**src/rtl/risc_eunit_if.sv**
```systemverilog
// Bus bundle for risc_eunit: instruction/enable in, loader and debug ports, writeback outputs.
// The fetch side (master) drives ir/en/loader/debug address; the execution unit (slave) returns results.
interface risc_eunit_if #(
  parameter int DW = 8
);
  logic [12:0]   ir;
  logic          en;
  logic          init_we;
  logic [2:0]    init_addr;
  logic [DW-1:0] init_data;
  logic [2:0]    dbg_addr;
  logic [DW-1:0] dbg_data;
  logic [DW-1:0] result;
  logic [2:0]    wb_rd;
  logic          wb_valid;
  logic          flag_z;
  logic          flag_c;
  logic          flag_n;
  logic          illegal;

  modport master (
    output ir, en, init_we, init_addr, init_data, dbg_addr,
    input  dbg_data, result, wb_rd, wb_valid, flag_z, flag_c, flag_n, illegal
  );

  modport slave (
    input  ir, en, init_we, init_addr, init_data, dbg_addr,
    output dbg_data, result, wb_rd, wb_valid, flag_z, flag_c, flag_n, illegal
  );
endinterface

```
**src/rtl/risc_eunit.sv**
```systemverilog
// Two-stage execution unit: decode/operand fetch, then ALU execute and register writeback.
// Handshake: en qualifies every edge of both stages (no back-pressure); wb_valid/illegal are one-cycle pulses.
module risc_eunit #(
  parameter int DW = 8
) (
  input logic        clk,
  input logic        rst_n,
  risc_eunit_if.slave bus
);
  localparam logic [3:0] OP_NOP = 4'd0;
  localparam logic [3:0] OP_ADD = 4'd1;
  localparam logic [3:0] OP_SUB = 4'd2;
  localparam logic [3:0] OP_AND = 4'd3;
  localparam logic [3:0] OP_OR  = 4'd4;
  localparam logic [3:0] OP_XOR = 4'd5;
  localparam logic [3:0] OP_INC = 4'd6;
  localparam logic [3:0] OP_DEC = 4'd7;
  localparam logic [3:0] OP_NOT = 4'd8;
  localparam logic [3:0] OP_NEG = 4'd9;
  localparam logic [3:0] OP_SHR = 4'd10;
  localparam logic [3:0] OP_SHL = 4'd11;
  localparam logic [3:0] OP_ROR = 4'd12;
  localparam logic [3:0] OP_ROL = 4'd13;

  logic [DW-1:0] rf [8];

  logic          s1_valid;
  logic [3:0]    s1_op;
  logic [2:0]    s1_rd;
  logic [DW-1:0] s1_a;
  logic [DW-1:0] s1_b;

  logic [DW-1:0] alu_res;
  logic          alu_c;
  logic          alu_wr;
  logic          alu_ill;
  logic          wb_fire;

  logic [DW-1:0] result_q;
  logic [2:0]    wb_rd_q;
  logic          wb_valid_q;
  logic          illegal_q;
  logic          z_q, c_q, n_q;

  logic [2:0]    rs1, rs2;
  logic [DW-1:0] op_a, op_b;

  always_comb begin
    alu_res = '0;
    alu_c   = 1'b0;
    alu_wr  = 1'b1;
    alu_ill = 1'b0;
    case (s1_op)
      OP_ADD: {alu_c, alu_res} = {1'b0, s1_a} + {1'b0, s1_b};
      OP_SUB: begin alu_res = s1_a - s1_b; alu_c = (s1_b > s1_a); end
      OP_AND: alu_res = s1_a & s1_b;
      OP_OR:  alu_res = s1_a | s1_b;
      OP_XOR: alu_res = s1_a ^ s1_b;
      OP_INC: {alu_c, alu_res} = {1'b0, s1_a} + (DW+1)'(1);
      OP_DEC: begin alu_res = s1_a - DW'(1); alu_c = (s1_a == '0); end
      OP_NOT: alu_res = ~s1_a;
      OP_NEG: begin alu_res = '0 - s1_a; alu_c = |s1_a; end
      OP_SHR: begin alu_res = {1'b0, s1_a[DW-1:1]}; alu_c = s1_a[0]; end
      OP_SHL: begin alu_res = {s1_a[DW-2:0], 1'b0}; alu_c = s1_a[DW-1]; end
      OP_ROR: begin alu_res = {s1_a[0], s1_a[DW-1:1]}; alu_c = s1_a[0]; end
      OP_ROL: begin alu_res = {s1_a[DW-2:0], s1_a[DW-1]}; alu_c = s1_a[DW-1]; end
      OP_NOP: alu_wr = 1'b0;
      default: begin alu_wr = 1'b0; alu_ill = 1'b1; end
    endcase
  end

  assign wb_fire = bus.en & s1_valid & alu_wr;
  assign rs1     = bus.ir[5:3];
  assign rs2     = bus.ir[2:0];

  // Forward the result being written this edge so back-to-back dependents see it.
  assign op_a = (wb_fire && (s1_rd == rs1)) ? alu_res : rf[rs1];
  assign op_b = (wb_fire && (s1_rd == rs2)) ? alu_res : rf[rs2];

  // Writeback is the later assignment, so it wins a same-register loader collision.
  always_ff @(posedge clk or negedge rst_n) begin
    if (!rst_n) begin
      for (int i = 0; i < 8; i++) rf[i] <= '0;
    end else begin
      if (bus.init_we) rf[bus.init_addr] <= bus.init_data;
      if (wb_fire)     rf[s1_rd]         <= alu_res;
    end
  end

  always_ff @(posedge clk or negedge rst_n) begin
    if (!rst_n) begin
      s1_valid   <= 1'b0;
      s1_op      <= OP_NOP;
      s1_rd      <= '0;
      s1_a       <= '0;
      s1_b       <= '0;
      result_q   <= '0;
      wb_rd_q    <= '0;
      wb_valid_q <= 1'b0;
      illegal_q  <= 1'b0;
      z_q        <= 1'b0;
      c_q        <= 1'b0;
      n_q        <= 1'b0;
    end else begin
      wb_valid_q <= wb_fire;
      illegal_q  <= bus.en & s1_valid & alu_ill;
      if (bus.en) begin
        s1_valid <= 1'b1;
        s1_op    <= bus.ir[12:9];
        s1_rd    <= bus.ir[8:6];
        s1_a     <= op_a;
        s1_b     <= op_b;
        if (s1_valid && alu_wr) begin
          result_q <= alu_res;
          wb_rd_q  <= s1_rd;
          z_q      <= (alu_res == '0);
          c_q      <= alu_c;
          n_q      <= alu_res[DW-1];
        end
      end
    end
  end

  assign bus.dbg_data = rf[bus.dbg_addr];
  assign bus.result   = result_q;
  assign bus.wb_rd    = wb_rd_q;
  assign bus.wb_valid = wb_valid_q;
  assign bus.illegal  = illegal_q;
  assign bus.flag_z   = z_q;
  assign bus.flag_c   = c_q;
  assign bus.flag_n   = n_q;
endmodule

```
**src/flat_wrapper.sv**
```systemverilog
// flat-port wrapper written by rule: the top's interface ports become plain ports
module risc_eunit_flat 
#(
  parameter int DW = 8
)
  (clk, rst_n, bus_ir, bus_en, bus_init_we, bus_init_addr, bus_init_data, bus_dbg_addr, bus_dbg_data, bus_result, bus_wb_rd, bus_wb_valid, bus_flag_z, bus_flag_c, bus_flag_n, bus_illegal);
  risc_eunit_if #(.DW(DW)) bus_i ();
  input logic clk;
  input logic rst_n;
  input wire logic [$bits(bus_i.ir)-1:0] bus_ir;
  input wire logic [$bits(bus_i.en)-1:0] bus_en;
  input wire logic [$bits(bus_i.init_we)-1:0] bus_init_we;
  input wire logic [$bits(bus_i.init_addr)-1:0] bus_init_addr;
  input wire logic [$bits(bus_i.init_data)-1:0] bus_init_data;
  input wire logic [$bits(bus_i.dbg_addr)-1:0] bus_dbg_addr;
  output wire logic [$bits(bus_i.dbg_data)-1:0] bus_dbg_data;
  output wire logic [$bits(bus_i.result)-1:0] bus_result;
  output wire logic [$bits(bus_i.wb_rd)-1:0] bus_wb_rd;
  output wire logic [$bits(bus_i.wb_valid)-1:0] bus_wb_valid;
  output wire logic [$bits(bus_i.flag_z)-1:0] bus_flag_z;
  output wire logic [$bits(bus_i.flag_c)-1:0] bus_flag_c;
  output wire logic [$bits(bus_i.flag_n)-1:0] bus_flag_n;
  output wire logic [$bits(bus_i.illegal)-1:0] bus_illegal;
  assign bus_i.ir = bus_ir;
  assign bus_i.en = bus_en;
  assign bus_i.init_we = bus_init_we;
  assign bus_i.init_addr = bus_init_addr;
  assign bus_i.init_data = bus_init_data;
  assign bus_i.dbg_addr = bus_dbg_addr;
  assign bus_dbg_data = bus_i.dbg_data;
  assign bus_result = bus_i.result;
  assign bus_wb_rd = bus_i.wb_rd;
  assign bus_wb_valid = bus_i.wb_valid;
  assign bus_flag_z = bus_i.flag_z;
  assign bus_flag_c = bus_i.flag_c;
  assign bus_flag_n = bus_i.flag_n;
  assign bus_illegal = bus_i.illegal;
  risc_eunit #(.DW(DW)) u_core (.clk(clk), .rst_n(rst_n), .bus(bus_i));
endmodule
```
**config.mk**
```make
export PLATFORM = asap7
export DESIGN_NAME = risc_eunit_flat
export DESIGN_NICKNAME = d
export VERILOG_FILES = /design/src/rtl/risc_eunit_if.sv /design/src/rtl/risc_eunit.sv /design/src/flat_wrapper.sv
export SDC_FILE = /design/constraint.sdc
export NUM_CORES = 1
export LEC_CHECK = 0
export BUFFER_PORTS_ARGS = -buffer_cell BUFx2_ASAP7_75t_R
export CORE_MARGIN = 0.75
export CORE_UTILIZATION = 60
export CORNER = BC
export DETAILED_ROUTE_END_ITERATION = 12
export PLACE_DENSITY = 0.92
export RECOVER_POWER = 25
export SLEW_MARGIN = 20
export SYNTH_ARGS = -nofsm -noshare
export SYNTH_HDL_FRONTEND = slang
export SYNTH_SLANG_ARGS = --single-unit
export TNS_END_PERCENT = 30
```
**constraint.sdc**
```tcl
# times in ps, capacitances in fF
create_clock -name clk -period 500 [get_ports clk]
set_input_delay 100 -clock clk [delete_from_list [all_inputs] [get_ports clk]]
set_output_delay 100 -clock clk [all_outputs]
set_load 10 [all_outputs]
```
# == Word level (Yosys, flattened, before mapping) ==
# Index checks and enable logic that the tools add are counted.
# word_totals
mem_count,0
ram_bits,0
input_bits,31
latchBits,0
out_inout_bits,24
register_bits,104
rom_bits,0
# op_classes
n_mul,0
n_bitwise,12
n_mux,23
div_mod_pow,0
magnitude_cmp,8
eq_ne,15
addsub,5
n_reduce_logical,14
shifts,0
# ops
cell,count
64-bit bitwise mux,2
64-bit two-way mux,2
8-bit one-hot mux with 13 select lines,1
8-bit two-way mux,10
8-bit binary-select mux with 3-bit select,3
8-bit demux with 3-bit select,2
4-bit equality test (second input constant),6
4-bit >= comparator (second input constant),5
3-bit inverter with 4-bit output,5
4-bit by 3-bit equality test with 1-bit output (second input constant),4
8-bit zero test,2
14-bit OR reduction,1
13-bit OR reduction,1
8-bit by 1-bit adder with 9-bit output (second input constant),1
8-bit by 8-bit adder with 9-bit output,1
8-bit bitwise AND,1
4-bit by 2-bit equality test with 1-bit output (second input constant),2
8-bit greater-than comparator,1
4-bit by 1-bit less-than comparator with 1-bit output (second input constant),2
8-bit inverter,1
8-bit OR,1
8-bit OR reduction,1
1-bit by 8-bit subtractor with 8-bit output (first input constant),1
8-bit by 1-bit subtractor with 8-bit output (second input constant),1
11 further kinds,20

# == Longest topological paths before layout ==
# Gate-level depths: netlist of run 1.
# logic_depth
word_depth,9
ltp_mapped,14
mapped_depth_nobuf,12

# == Worst setup path after synthesis of run 1 ==
# No wires, ideal clock.
# synth_path
path_kind,reg-to-reg
startpoint,reg u_core.s1_a[1]
endpoint,reg u_core.s1_b[3]
slack_ps,139.9
setup_time_ps,15.1
n_path_buf,2
path_stages_with_launch,14
arrival_ps,345.1
path_cell_list,DFFASRHQNx1 -> BUFx3 -> INVx1 -> FAx1 -> INVx1 -> FAx1 -> XNOR2x2 -> OR4x1 -> OA211x2 -> OA211x2 -> OA211x2 -> BUFx3 -> OA211x2 -> AOI21x1
# synth_between
elab_chain_len,3
word_cells_on_any_way,7
classes_between,5 x add/sub; 2 x mux
# synth_rtl
element,line,text
from (decl),risc_eunit.sv:30,logic [DW-1:0] s1_a;
from (signal assigned),risc_eunit.sv:111,s1_a <= op_a;
1-bit by 8-bit subtractor with 8-bit output (tied with other cells),risc_eunit.sv:62,OP_NEG: begin alu_res = '0 - s1_a; alu_c = |s1_a; end
8-bit one-hot mux with 13 select lines *,risc_eunit.sv:53,case (s1_op)
8-bit two-way mux *,risc_eunit.sv:78,assign op_b = (wb_fire && (s1_rd == rs2)) ? alu_res : rf[rs2];
to (signal assigned),risc_eunit.sv:112,s1_b <= op_b;
to (decl),risc_eunit.sv:31,logic [DW-1:0] s1_b;
# Every way passes the cells marked *; elsewhere a longest branch is shown, timed or not.
# A chain may end at the register's enable or synchronous reset.

# == Final worst setup path of run 1 ==
# layout_path
startpoint,reg u_core.s1_a[1]
endpoint,reg u_core.z_q (netlist: u_core.bus.flag_z)
# layout_between
elab_chain_len,3
word_cells_on_any_way,11
classes_between,5 x add/sub; 1 x mux; 4 x bitwise; 1 x reduce/logical
# layout_rtl
element,line,text
1-bit by 8-bit subtractor with 8-bit output (tied with other cells),risc_eunit.sv:62,
8-bit one-hot mux with 13 select lines *,risc_eunit.sv:53,
8-bit zero test *,risc_eunit.sv:116,z_q <= (alu_res == '0);
to (signal assigned),risc_eunit.sv:116,
to (decl),risc_eunit.sv:43,"logic z_q, c_q, n_q;"
# Marked as above.

==> results.md, run 1 <==
* DRC at 0
* Full die area at 276 µm²
* Ranking of synthesized cells by area: DFFASRHQNx1 (28%), OA211x2 (14%), NAND2x1 (12%)
* CP max FO at 14
* Hold path depth at 1
* Synth Warn # at 1
* Slew margin rel. at 31.1%
* Post-cts resize count at 0
* Most frequent cell after synthesis: NAND2x1
* Worst R2R Setup Slack at 87 ps
* Largest net degree at the start of global routing at 56
* Initial Util at 61.2%
* Post-route ant nets at 0
* Die Y at 16.6 µm
* Buffers on Ports at 54
* Peak VDD IR at 3.39 mV
* Lkg Pwr at 0.0772 µW
* Routability Congestion at 0.634
* Final TNS setup at 0 ps
* Multi-input logic area at 84.6 µm²
* Worst-Skew Late Latency at 53 ps
* Reg2reg path depth at 12
* Final setup fails at 0
* Cells after synthesis at 1114
* I/O pins at 55
* CTS tree: done
* Yosys reg bits at 103
* Yosys top cell by area: DFFASRHQNx1
* Worst Path Buf+Inv at 2
* Worst clock skew at 4.83 ps
* Worst Hold End: u_core.s1_valid
* Placed cell count at 1282
* Final nets at 1217
* Hold Path Class: reg2reg
* Cell area after layout at 143 µm²
* HP Start: u_core.s1_valid
* Slew @ Worst Pin at 220 ps
* H-tree Lvls at 3
* Gr ovfl total at 0
* Final period util at 82.7%
* Post-synth cell types at 49
* Worst Setup SP: u_core.s1_a[1]
* Max Clock Freq at 2420 MHz
* CP Cell Sequence: INVx1, FAx1, INVx1, FAx1, XNOR2x2, OR4x1, OA211x2, OA211x2, OA211x2, AND2x2, AND4x1, AO32x1
* CP most frequent cell: OA211x2
* Crit path capture type: flop
* Clock Path Buffers at 2
* Total track usage at 14.4%
* Worst r2r dst: u_core.bus.flag_z
* RSZ-0062 raised after global routing: false
* Antenna diode count at 0
* Area of the core at 225 µm²
* First-pass GRT wire length at 5.14 mm
* Crit path time final at 413 ps
* CTS root buffer: BUFx4
* Vias in the first global route at 9592
* Overall power at 1630 µW
* Num CTS Buffers at 9
* Placed instance area at 141 µm²
* Seq/Total Area, Yosys at 28.4%
* Startpoint types: flop
* Reg clk slew, reported paths at 24 ps
* Via count at 11400
* Placement Rows at 55
* Power Density at 11500 nW/µm²
* Fill count at 1147
* Syn Area/Cell at 0.123 µm²
* DRT Wirelength at 3.38 mm
* DP Wirelength at 2.39 mm
* Post-synth top cells: NAND2x1 (191), OA211x2 (166), INVx1 (105)
* Non-Filler Instances at 1298
* Post-synth top flop: DFFASRHQNx1
* Max_cap viols at 0
* Post-synth top area share at 28.4%
* Post-synth design cell area at 137 µm²
* FFs w/ async S/R, synth at 100%
* Outcome: finished clean
* Crit path max-delay cell type: DFFASRHQNx1
* Post-CTS Setup Repair Bufs at 0
* RR Startpoint: u_core.s1_a[1]
* Max stage delay on crit path at 80 ps
* DR WL/cell at 2.60 µm
* Total clock sinks at 103
* Cts hold-fix bufs at 0
* Fraction of final layout cells sized beyond drive strength 1 at 33.1%
* Area Overhead vs Synth at 3.98%
* First drt pass iteration count at 4
* Critical Path AT at 461 ps
* CP top delay family: compound AO/OA/AOI/OAI gates
* DR iter-0 viols at 464
* Vias/cell at 8.76
* WS Path Type: reg2reg
* Critical Path RT at 548 ps
* Fin. Hold Viols at 0
* Reg area at 39.0 µm²
* Max-slew violation count at 0
* Die W at 16.6 µm
## worst reg2reg max path, stage delays in order (launching register included)
cell and delay [ps]:
DFFASRHQNx1 80, INVx1 40, FAx1 33, INVx1 16, FAx1 27, XNOR2x2 32
OR4x1 26, OA211x2 26, OA211x2 22, OA211x2 45, AND2x2 29, AND4x1 12
AO32x1 21
## flip-flops by register name (all words and copies together) (netlist names)
name and cells:
u_core.s1_valid 1, u_core.s1_b 8, u_core.bus.illegal 1, u_core.bus.flag_z 1, u_core.s1_op 4, u_core.bus.result 7
u_core.s1_rd 3, u_core.bus.wb_valid 1, u_core.s1_a 8, u_core.bus.wb_rd 3, u_core.rf 64, u_core.bus.flag_n 1
u_core.bus.flag_c 1
## power breakdown
| group | switching (µW) | total (µW) | internal (µW) |
|---|---|---|---|
| registers | 143 | 563 | 420 |
| clock network | 119 | 186 | 66.9 |
| logic | 456 | 886 | 430 |
## area by class of cell
| type | instances | area share (%) |
|---|---|---|
| well taps | 110 | 2.25 |
| multi-input cells | 796 | 59.3 |
| clock buffers | 10 | 0.807 |
| inverters | 108 | 3.37 |
| flip-flops and latches | 103 | 27.3 |
| repair buffers | 62 | 3.24 |
| clock inverters | 6 | 0.572 |
| tie cells | 103 | 3.16 |
## placed cells by master (no fill, tap or decap), types with 3 or more instances in the layout
master       netlist  layout
AO22x1             7       7
AOI21x1           63      63
AND2x2            30      30
OA21x2            53      53
NAND3x1            4       4
AO21x1            32      32
AND4x2             3       3
NOR2x1            25      25
AND4x1            12      12
XOR2x2             4       4
BUFx2             85      55
OR3x4              3       3
DFFASRHQNx1      103     103
TIEHIx1            1     103
BUFx3              9       7
AND3x1            30      30
BUFx4              0       9
INVx1            105     105
INVx5              0       3
NAND2x1          191     191
OAI21x1            6       6
AO32x1             6       6
OA211x2          166     166
MAJx2              6       6
OR3x1             64      64
OR4x1             12      12
AOI211x1           9       9
AO221x1            9       9
FAx1               3       3
AOI221x1           3       3
OA22x2             3       3
OR2x2              7       7
XNOR2x2           27      27
## how the worst max path moves through the flow
stage	endpoint	slack, ps	cells past startpoint
finish	u_core.bus.flag_z	87	12
global route	u_core.bus.flag_z	79	12
CTS	u_core.bus.flag_z	92	12
detailed placement	u_core.bus.flag_z	96	12
global placement	bus_dbg_data[5]	102	6
floorplan	u_core.s1_b[3]	140	13
## routing by layer
| layer | wire length, µm | GRT usage [%] |
|---|---|---|
| M7 | 0 | 0 |
| M6 | 3 | 0 |
| M5 | 82 | 2.92 |
| M4 | 600 | 2.77 |
| M3 | 1720 | 30.3 |
| M2 | 968 | 34.2 |
## per-stage QoR
stage               util, %  hold slack (ps)  setup WS, ps
global placement       62.7             39.0           102
CTS                    63.6             39.7          92.0
finish                 63.6             40.2          86.7
global route           63.6             40.6          78.6
floorplan                 -             37.3           140
detailed placement     62.7             39.1          96.2
## cells by family (layout without fill, tap and decap cells)
kind of cell / count (synthesis) / in the layout / synth area share [%]
buf+inv: 214 / 186 / 9.91
other cells: 1 / 103 / 0.0319
xor+xnor: 31 / 31 / 3.62
fa+ha+maj: 9 / 9 / 1.02
flops: 103 / 103 / 28.4
compound gates: 369 / 369 / 31.5
simple gates: 387 / 387 / 25.5
No activity file was read; power rests on OpenSTA's default activity.
==> run 2: changes to the inputs <==
CORE_UTILIZATION = 57   (was 60)
clock period = 330 ps   (was 500 ps; I/O delays follow)
==> run 2 against run 1 <==
Register-to-register slack lost 80 ps. Total power rose by 54%. Via count fell by 1.9%.
==> results.md, run 2 (synthesis gave the netlist of run 1 again) <==
* M3 WL at 1.70 mm
* Fraction of final layout cells sized beyond drive strength 1 at 35.2%
* Crit path time final at 323 ps
* Reg area at 39.0 µm²
* Total clock sinks at 103
* DP Wirelength at 2.49 mm
* Final setup fails at 0
* CP max FO at 5
* Pint at 1420 µW
* RR Startpoint: u_core.s1_b[1]
* CTS root buffer: BUFx4
* Clock Path Buffers at 2
* CP most frequent cell: OA211x2
* Largest register FFs at 64
* Lkg Pwr at 0.0802 µW
* First-pass GRT wire length at 4.98 mm
* Cts hold-fix bufs at 0
* CTS tree: done
* Vias/cell at 8.34
* Worst R2R Setup Slack at 7 ps
* Power Density at 17200 nW/µm²
* Final nets at 1253
* Most flop-heavy register: u_core.rf
* Commonest cells after routing, fill and taps aside: NAND2x1 (191), OA211x2 (166), INVx1 (103), DFFASRHQNx1 (103), TIEHIx1 (103)
* Gr ovfl total at 0
* WS Path Type: reg2reg
* Hold path depth at 2
* Psw at 1100 µW
* DRC at 0
* Critical Path AT at 370 ps
* Hold slack at 23.6 ps
* H-tree Lvls at 3
* Largest registers: u_core.rf (64), u_core.s1_a (8), u_core.s1_b (8)
* Post-cts resize count at 0
* Worst-Skew Late Latency at 53 ps
* M2 WL at 946 µm
* Startpoint types: flop
* Worst Hold End: u_core.s1_rd[0]
* Crit path capture type: flop
* Reg power frac at 32.4%
* Combinational share of power at 56.7%
* Die W at 17.0 µm
* Worst clock skew at 6.34 ps
* Reg2reg path depth at 12
* Via count at 11200
* Slew @ Worst Pin at 141 ps
* Worst r2r dst: u_core.bus.flag_z
* Max-slew violation count at 0
* Commonest non-fill, non-tap cell in the layout: NAND2x1
* DR WL/cell at 2.39 µm
* Placement Rows at 57
* Peak VDD IR at 4.82 mV
* Full die area at 290 µm²
* Initial Util at 57.6%
* Final period util at 97.8%
* Max_cap viols at 0
* HP Start: bus_ir[6]
* Area of the core at 239 µm²
* CP Cell Sequence: INVx2, FAx1, INVx1, FAx1, XNOR2x2, OR4x1, OA211x2, OA211x2, OA211x2, AND2x2, AND4x1, AO32x1
* Die Y at 17.0 µm
* Num CTS Buffers at 9
* Multi-input logic area at 84.6 µm²
* First drt pass iteration count at 4
* Place WS at 7.16 ps
* Clock network power share at 10.9%
* Outcome: finished clean
* Reg clk slew, reported paths at 26 ps
* Vias in the first global route at 9655
* Hold Path Class: in2reg
* Max stage delay on crit path at 48 ps
* Antenna diode count at 0
* Max Clock Freq at 3100 MHz
* Fin. Hold Viols at 0
* Crit path max-delay cell type: DFFASRHQNx1
* DR iter-0 viols at 438
* Critical Path RT at 377 ps
* Buffers on Ports at 54
* M4 Routed Length at 459 µm
* Largest net degree at the start of global routing at 40
* Fill count at 1176
* Slew margin rel. at 56.1%
* DRT Wirelength at 3.20 mm
* Sw Ratio at 43.7%
* Area Overhead vs Synth at 6.76%
* I/O pins at 55
* Post-route ant nets at 0
* Routability Congestion at 0.669
* Total track usage at 13.4%
* Worst setup margin at 7.22 ps
[run 2: repair_timing]
action / CTS / global route
endpoints found under the setup margin: 0 / 11
setup buffers: 0 / 4
hold endpoints to repair: 0 / 0
[run 2: stage by stage]
step | total power (µW) | TNS (ps) | area [µm²] | instances | utilization, %
final | 2520 | 0 | 147 | 1338 | 61.5
after detailed placement | 2230 | 0 | 144 | 1318 | 60.4
after floorplan | 2050 | -7.28 | 142 | 1216 | -
after CTS | 2490 | 0 | 146 | 1334 | 61.3
after global routing | 2590 | -1.64 | 147 | 1338 | 61.5
after global placement | 2200 | 0 | 144 | 1318 | 60.4
[run 2: critical path, delay by kind of cell (launching register included)]
kind                     cells  cell delay (ps)
AND/OR/NAND/NOR              3               52
adder cells (fa/ha/maj)      2               54
AO/OA/AOI/OAI                4              101
XOR/XNOR                     1               33
flip-flops                   1               48
buffers and inverters        2               30
[run 2: worst max-delay path by stage]
stage,startpoint,endpoint
floorplan,u_core.s1_a[1],u_core.s1_b[3]
global placement,u_core.s1_a[1],u_core.bus.flag_z
detailed placement,u_core.s1_a[1],u_core.bus.flag_z
CTS,u_core.s1_a[0],u_core.bus.flag_z
global route,u_core.s1_a[1],u_core.bus.flag_z
finish,u_core.s1_b[1],u_core.bus.flag_z
[run 2: area by class of cell]
class	count	share of cell area, %
multi-input cells	796	57.7
well taps	114	2.27
repair buffers	98	5.50
flip-flops and latches	103	26.6
tie cells	103	3.07
clock buffers	10	0.746
inverters	108	3.34
clock inverters	6	0.716
[run 2: power groups by stage]
stage	Clock, µW	Combinational [µW]	Sequential (µW)
final	275	1430	817
after CTS	273	1400	811
after detailed placement	0	1400	825
after global placement	0	1380	819
after floorplan	0	1270	778
after global routing	287	1480	824
[run 2: layer usage]
metal  vias to the layer above  GRT usage (%)  part of all wire [%]
M1                        4018              -                     -
M3                        1050           29.8                    53
M6                           0              0                     0
M2                        5985           30.0                    30
M7                           -              0                     0
M5                           2           2.62                   2.8
M4                         108           2.69                    14
==> run 3: changes to the inputs <==
CORE_UTILIZATION = 28   (was 57)
PLACE_DENSITY = 0.58   (was 0.92)
RECOVER_POWER = not set   (was 25)
==> run 3 against run 2 <==
Non-clock buffer count increased by 4. Count of clock-buffer cells in the layout unchanged. First-iteration DRC count decreased by 23%. Combinational power about the same. Setup slack improved by 0.18 ps. Critical path depth unchanged. Sequential share of layout area decreased by 0.35 points. Via count decreased by 0.57%. Register-to-register slack about the same. Clock power increased by 17%. Critical path type unchanged. Largest cell class unchanged.
==> results.md, run 3 (synthesis gave the netlist of run 1 again) <==
* Outcome: finished clean
* Antenna diode count at 0
* Commonest cells after routing, fill and taps aside: NAND2x1 (191), OA211x2 (166), INVx1 (103), DFFASRHQNx1 (103), TIEHIx1 (103)
* DRT Wirelength at 3.71 mm
* Fin. Hold Viols at 0
* WS Path Type: reg2reg
* Final period util at 97.8%
* Reg power frac at 31.6%
* Worst R2R Setup Slack at 7 ps
* Initial Util at 28.4%
* Die Y at 23.6 µm
* Psw at 1100 µW
* Critical Path AT at 362 ps
* Crit path capture type: flop
* I/O pins at 55
* Power Density at 17300 nW/µm²
* Largest register FFs at 64
* Pint at 1470 µW
* Clock network power share at 12.5%
* CP max FO at 5
* Via count at 11100
* First-pass GRT wire length at 5.50 mm
* Slew margin rel. at 44.1%
* Worst-Skew Late Latency at 45 ps
* Total clock sinks at 103
* Largest net degree at the start of global routing at 104
* Hold slack at 32.5 ps
* Total track usage at 7.85%
* Clock Path Buffers at 2
* DP Wirelength at 2.82 mm
* Die W at 23.6 µm
* Lkg Pwr at 0.0809 µW
* Placement Rows at 81
* DR WL/cell at 2.67 µm
* RR Startpoint: u_core.s1_a[0]
* Hold Path Class: in2reg
* Num CTS Buffers at 9
* Max Clock Freq at 3100 MHz
* Critical Path RT at 369 ps
* Area of the core at 483 µm²
* Area Overhead vs Synth at 8.19%
* Vias in the first global route at 9433
* CTS tree: done
* Max-slew violation count at 0
* RSZ-0062 raised after global routing: false
* HP Start: bus_ir[6]
* Fraction of final layout cells sized beyond drive strength 1 at 35.4%
* Commonest non-fill, non-tap cell in the layout: NAND2x1
* CTS root buffer: BUFx8
* Worst clock skew at 4.04 ps
* Post-route ant nets at 0
* Final setup fails at 0
* Peak VDD IR at 3.63 mV
* Post-layout util at 30.8%
* Max_cap viols at 0
* Sw Ratio at 42.8%
* Startpoint types: flop
* H-tree Lvls at 3
* Worst r2r dst: u_core.bus.flag_z
* Reg clk slew, reported paths at 17 ps
* Buffers on Ports at 54
* Most flop-heavy register: u_core.rf
* Routability Congestion at 0.577
* Reg2reg path depth at 12
* DRC at 0
* Worst Hold End: u_core.s1_rd[0]
* Combinational share of power at 55.9%
* Crit path time final at 323 ps
* Final nets at 1257
* Vias/cell at 7.98
* Largest registers: u_core.rf (64), u_core.s1_a (8), u_core.s1_b (8)
* Slew @ Worst Pin at 179 ps
* Gr ovfl total at 0
* DR iter-0 viols at 337
* Full die area at 559 µm²
* First drt pass iteration count at 4
* Hold path depth at 2
==> run 3: area by class of cell <==
type	count	area (µm²)
clock buffer	10	1.65
fill	2318	334
multi-input combinational	796	84.6
inverter	108	4.90
clock inverter	6	0.744
sequential	103	39.0
timing repair buffer	102	8.37
tap	162	4.72
tie	103	4.51
==> run 3: layer usage <==
layer  global-route usage [%]  up-vias  share of wire [%]  routed length [µm]
M2                       17.7     6379                 37                1370
M1                          -     4026                  -                   -
M4                       1.37       60                7.9                 292
M6                          0        0                  0                   0
M7                          0        -                  0                   0
M3                       17.4      634                 53                1960
M5                       1.37        0                2.1                  76
==> run 3: stage by stage <==
step | power, µW | cell area [µm²] | worst slack, ps | cells | TNS, ps
5_1_grt | 2660 | 149 | 1.07 | 1390 | 0
3_5_place_dp | 2250 | 146 | 7.71 | 1373 | 0
4_1_cts | 2570 | 148 | 2.83 | 1389 | 0
2_1_floorplan | 2050 | 142 | -7.28 | 1216 | -7.28
6_report | 2570 | 149 | 7.41 | 1390 | 0
3_3_place_gp | 2250 | 146 | 7.77 | 1373 | 0
==> run 3: what timing repair did <==
action	CTS	global route
resized for setup	0	0
setup endpoints to repair	0	4
setup buffers	0	1
hold buffers	0	0
==> run 3: worst max-delay path: stages (launching register included) <==
cell and delay (ps):
DFFASRHQNx1 45, NOR2x1 18, FAx1 23, INVx1 13, FAx1 25, XNOR2x2 32
OR4x1 23, OA211x2 28, OA211x2 22, OA211x2 36, AND2x2 19, AND4x1 12
AO32x1 21
==> run 3: worst max-delay path by stage <==
| stage | from | end | slack, ps | cells after the start |
|---|---|---|---|---|
| finish | u_core.s1_a[0] | u_core.bus.flag_z | 7 | 12 |
| global route | u_core.s1_a[0] | u_core.bus.flag_z | 1 | 12 |
| CTS | u_core.s1_a[0] | u_core.bus.flag_z | 3 | 12 |
| detailed placement | u_core.s1_a[0] | u_core.bus.flag_z | 8 | 12 |
| global placement | u_core.s1_a[0] | u_core.bus.flag_z | 8 | 12 |
| floorplan | u_core.s1_a[1] | u_core.s1_b[3] | -7 | 13 |
==> run 3: power by group through the flow <==
stage | sequential, µW | clock [µW] | combinational, µW
CTS | 812 | 325 | 1430
floorplan | 778 | 0 | 1270
global placement | 821 | 0 | 1420
detailed placement | 822 | 0 | 1430
global route | 823 | 339 | 1490
finish | 812 | 321 | 1440
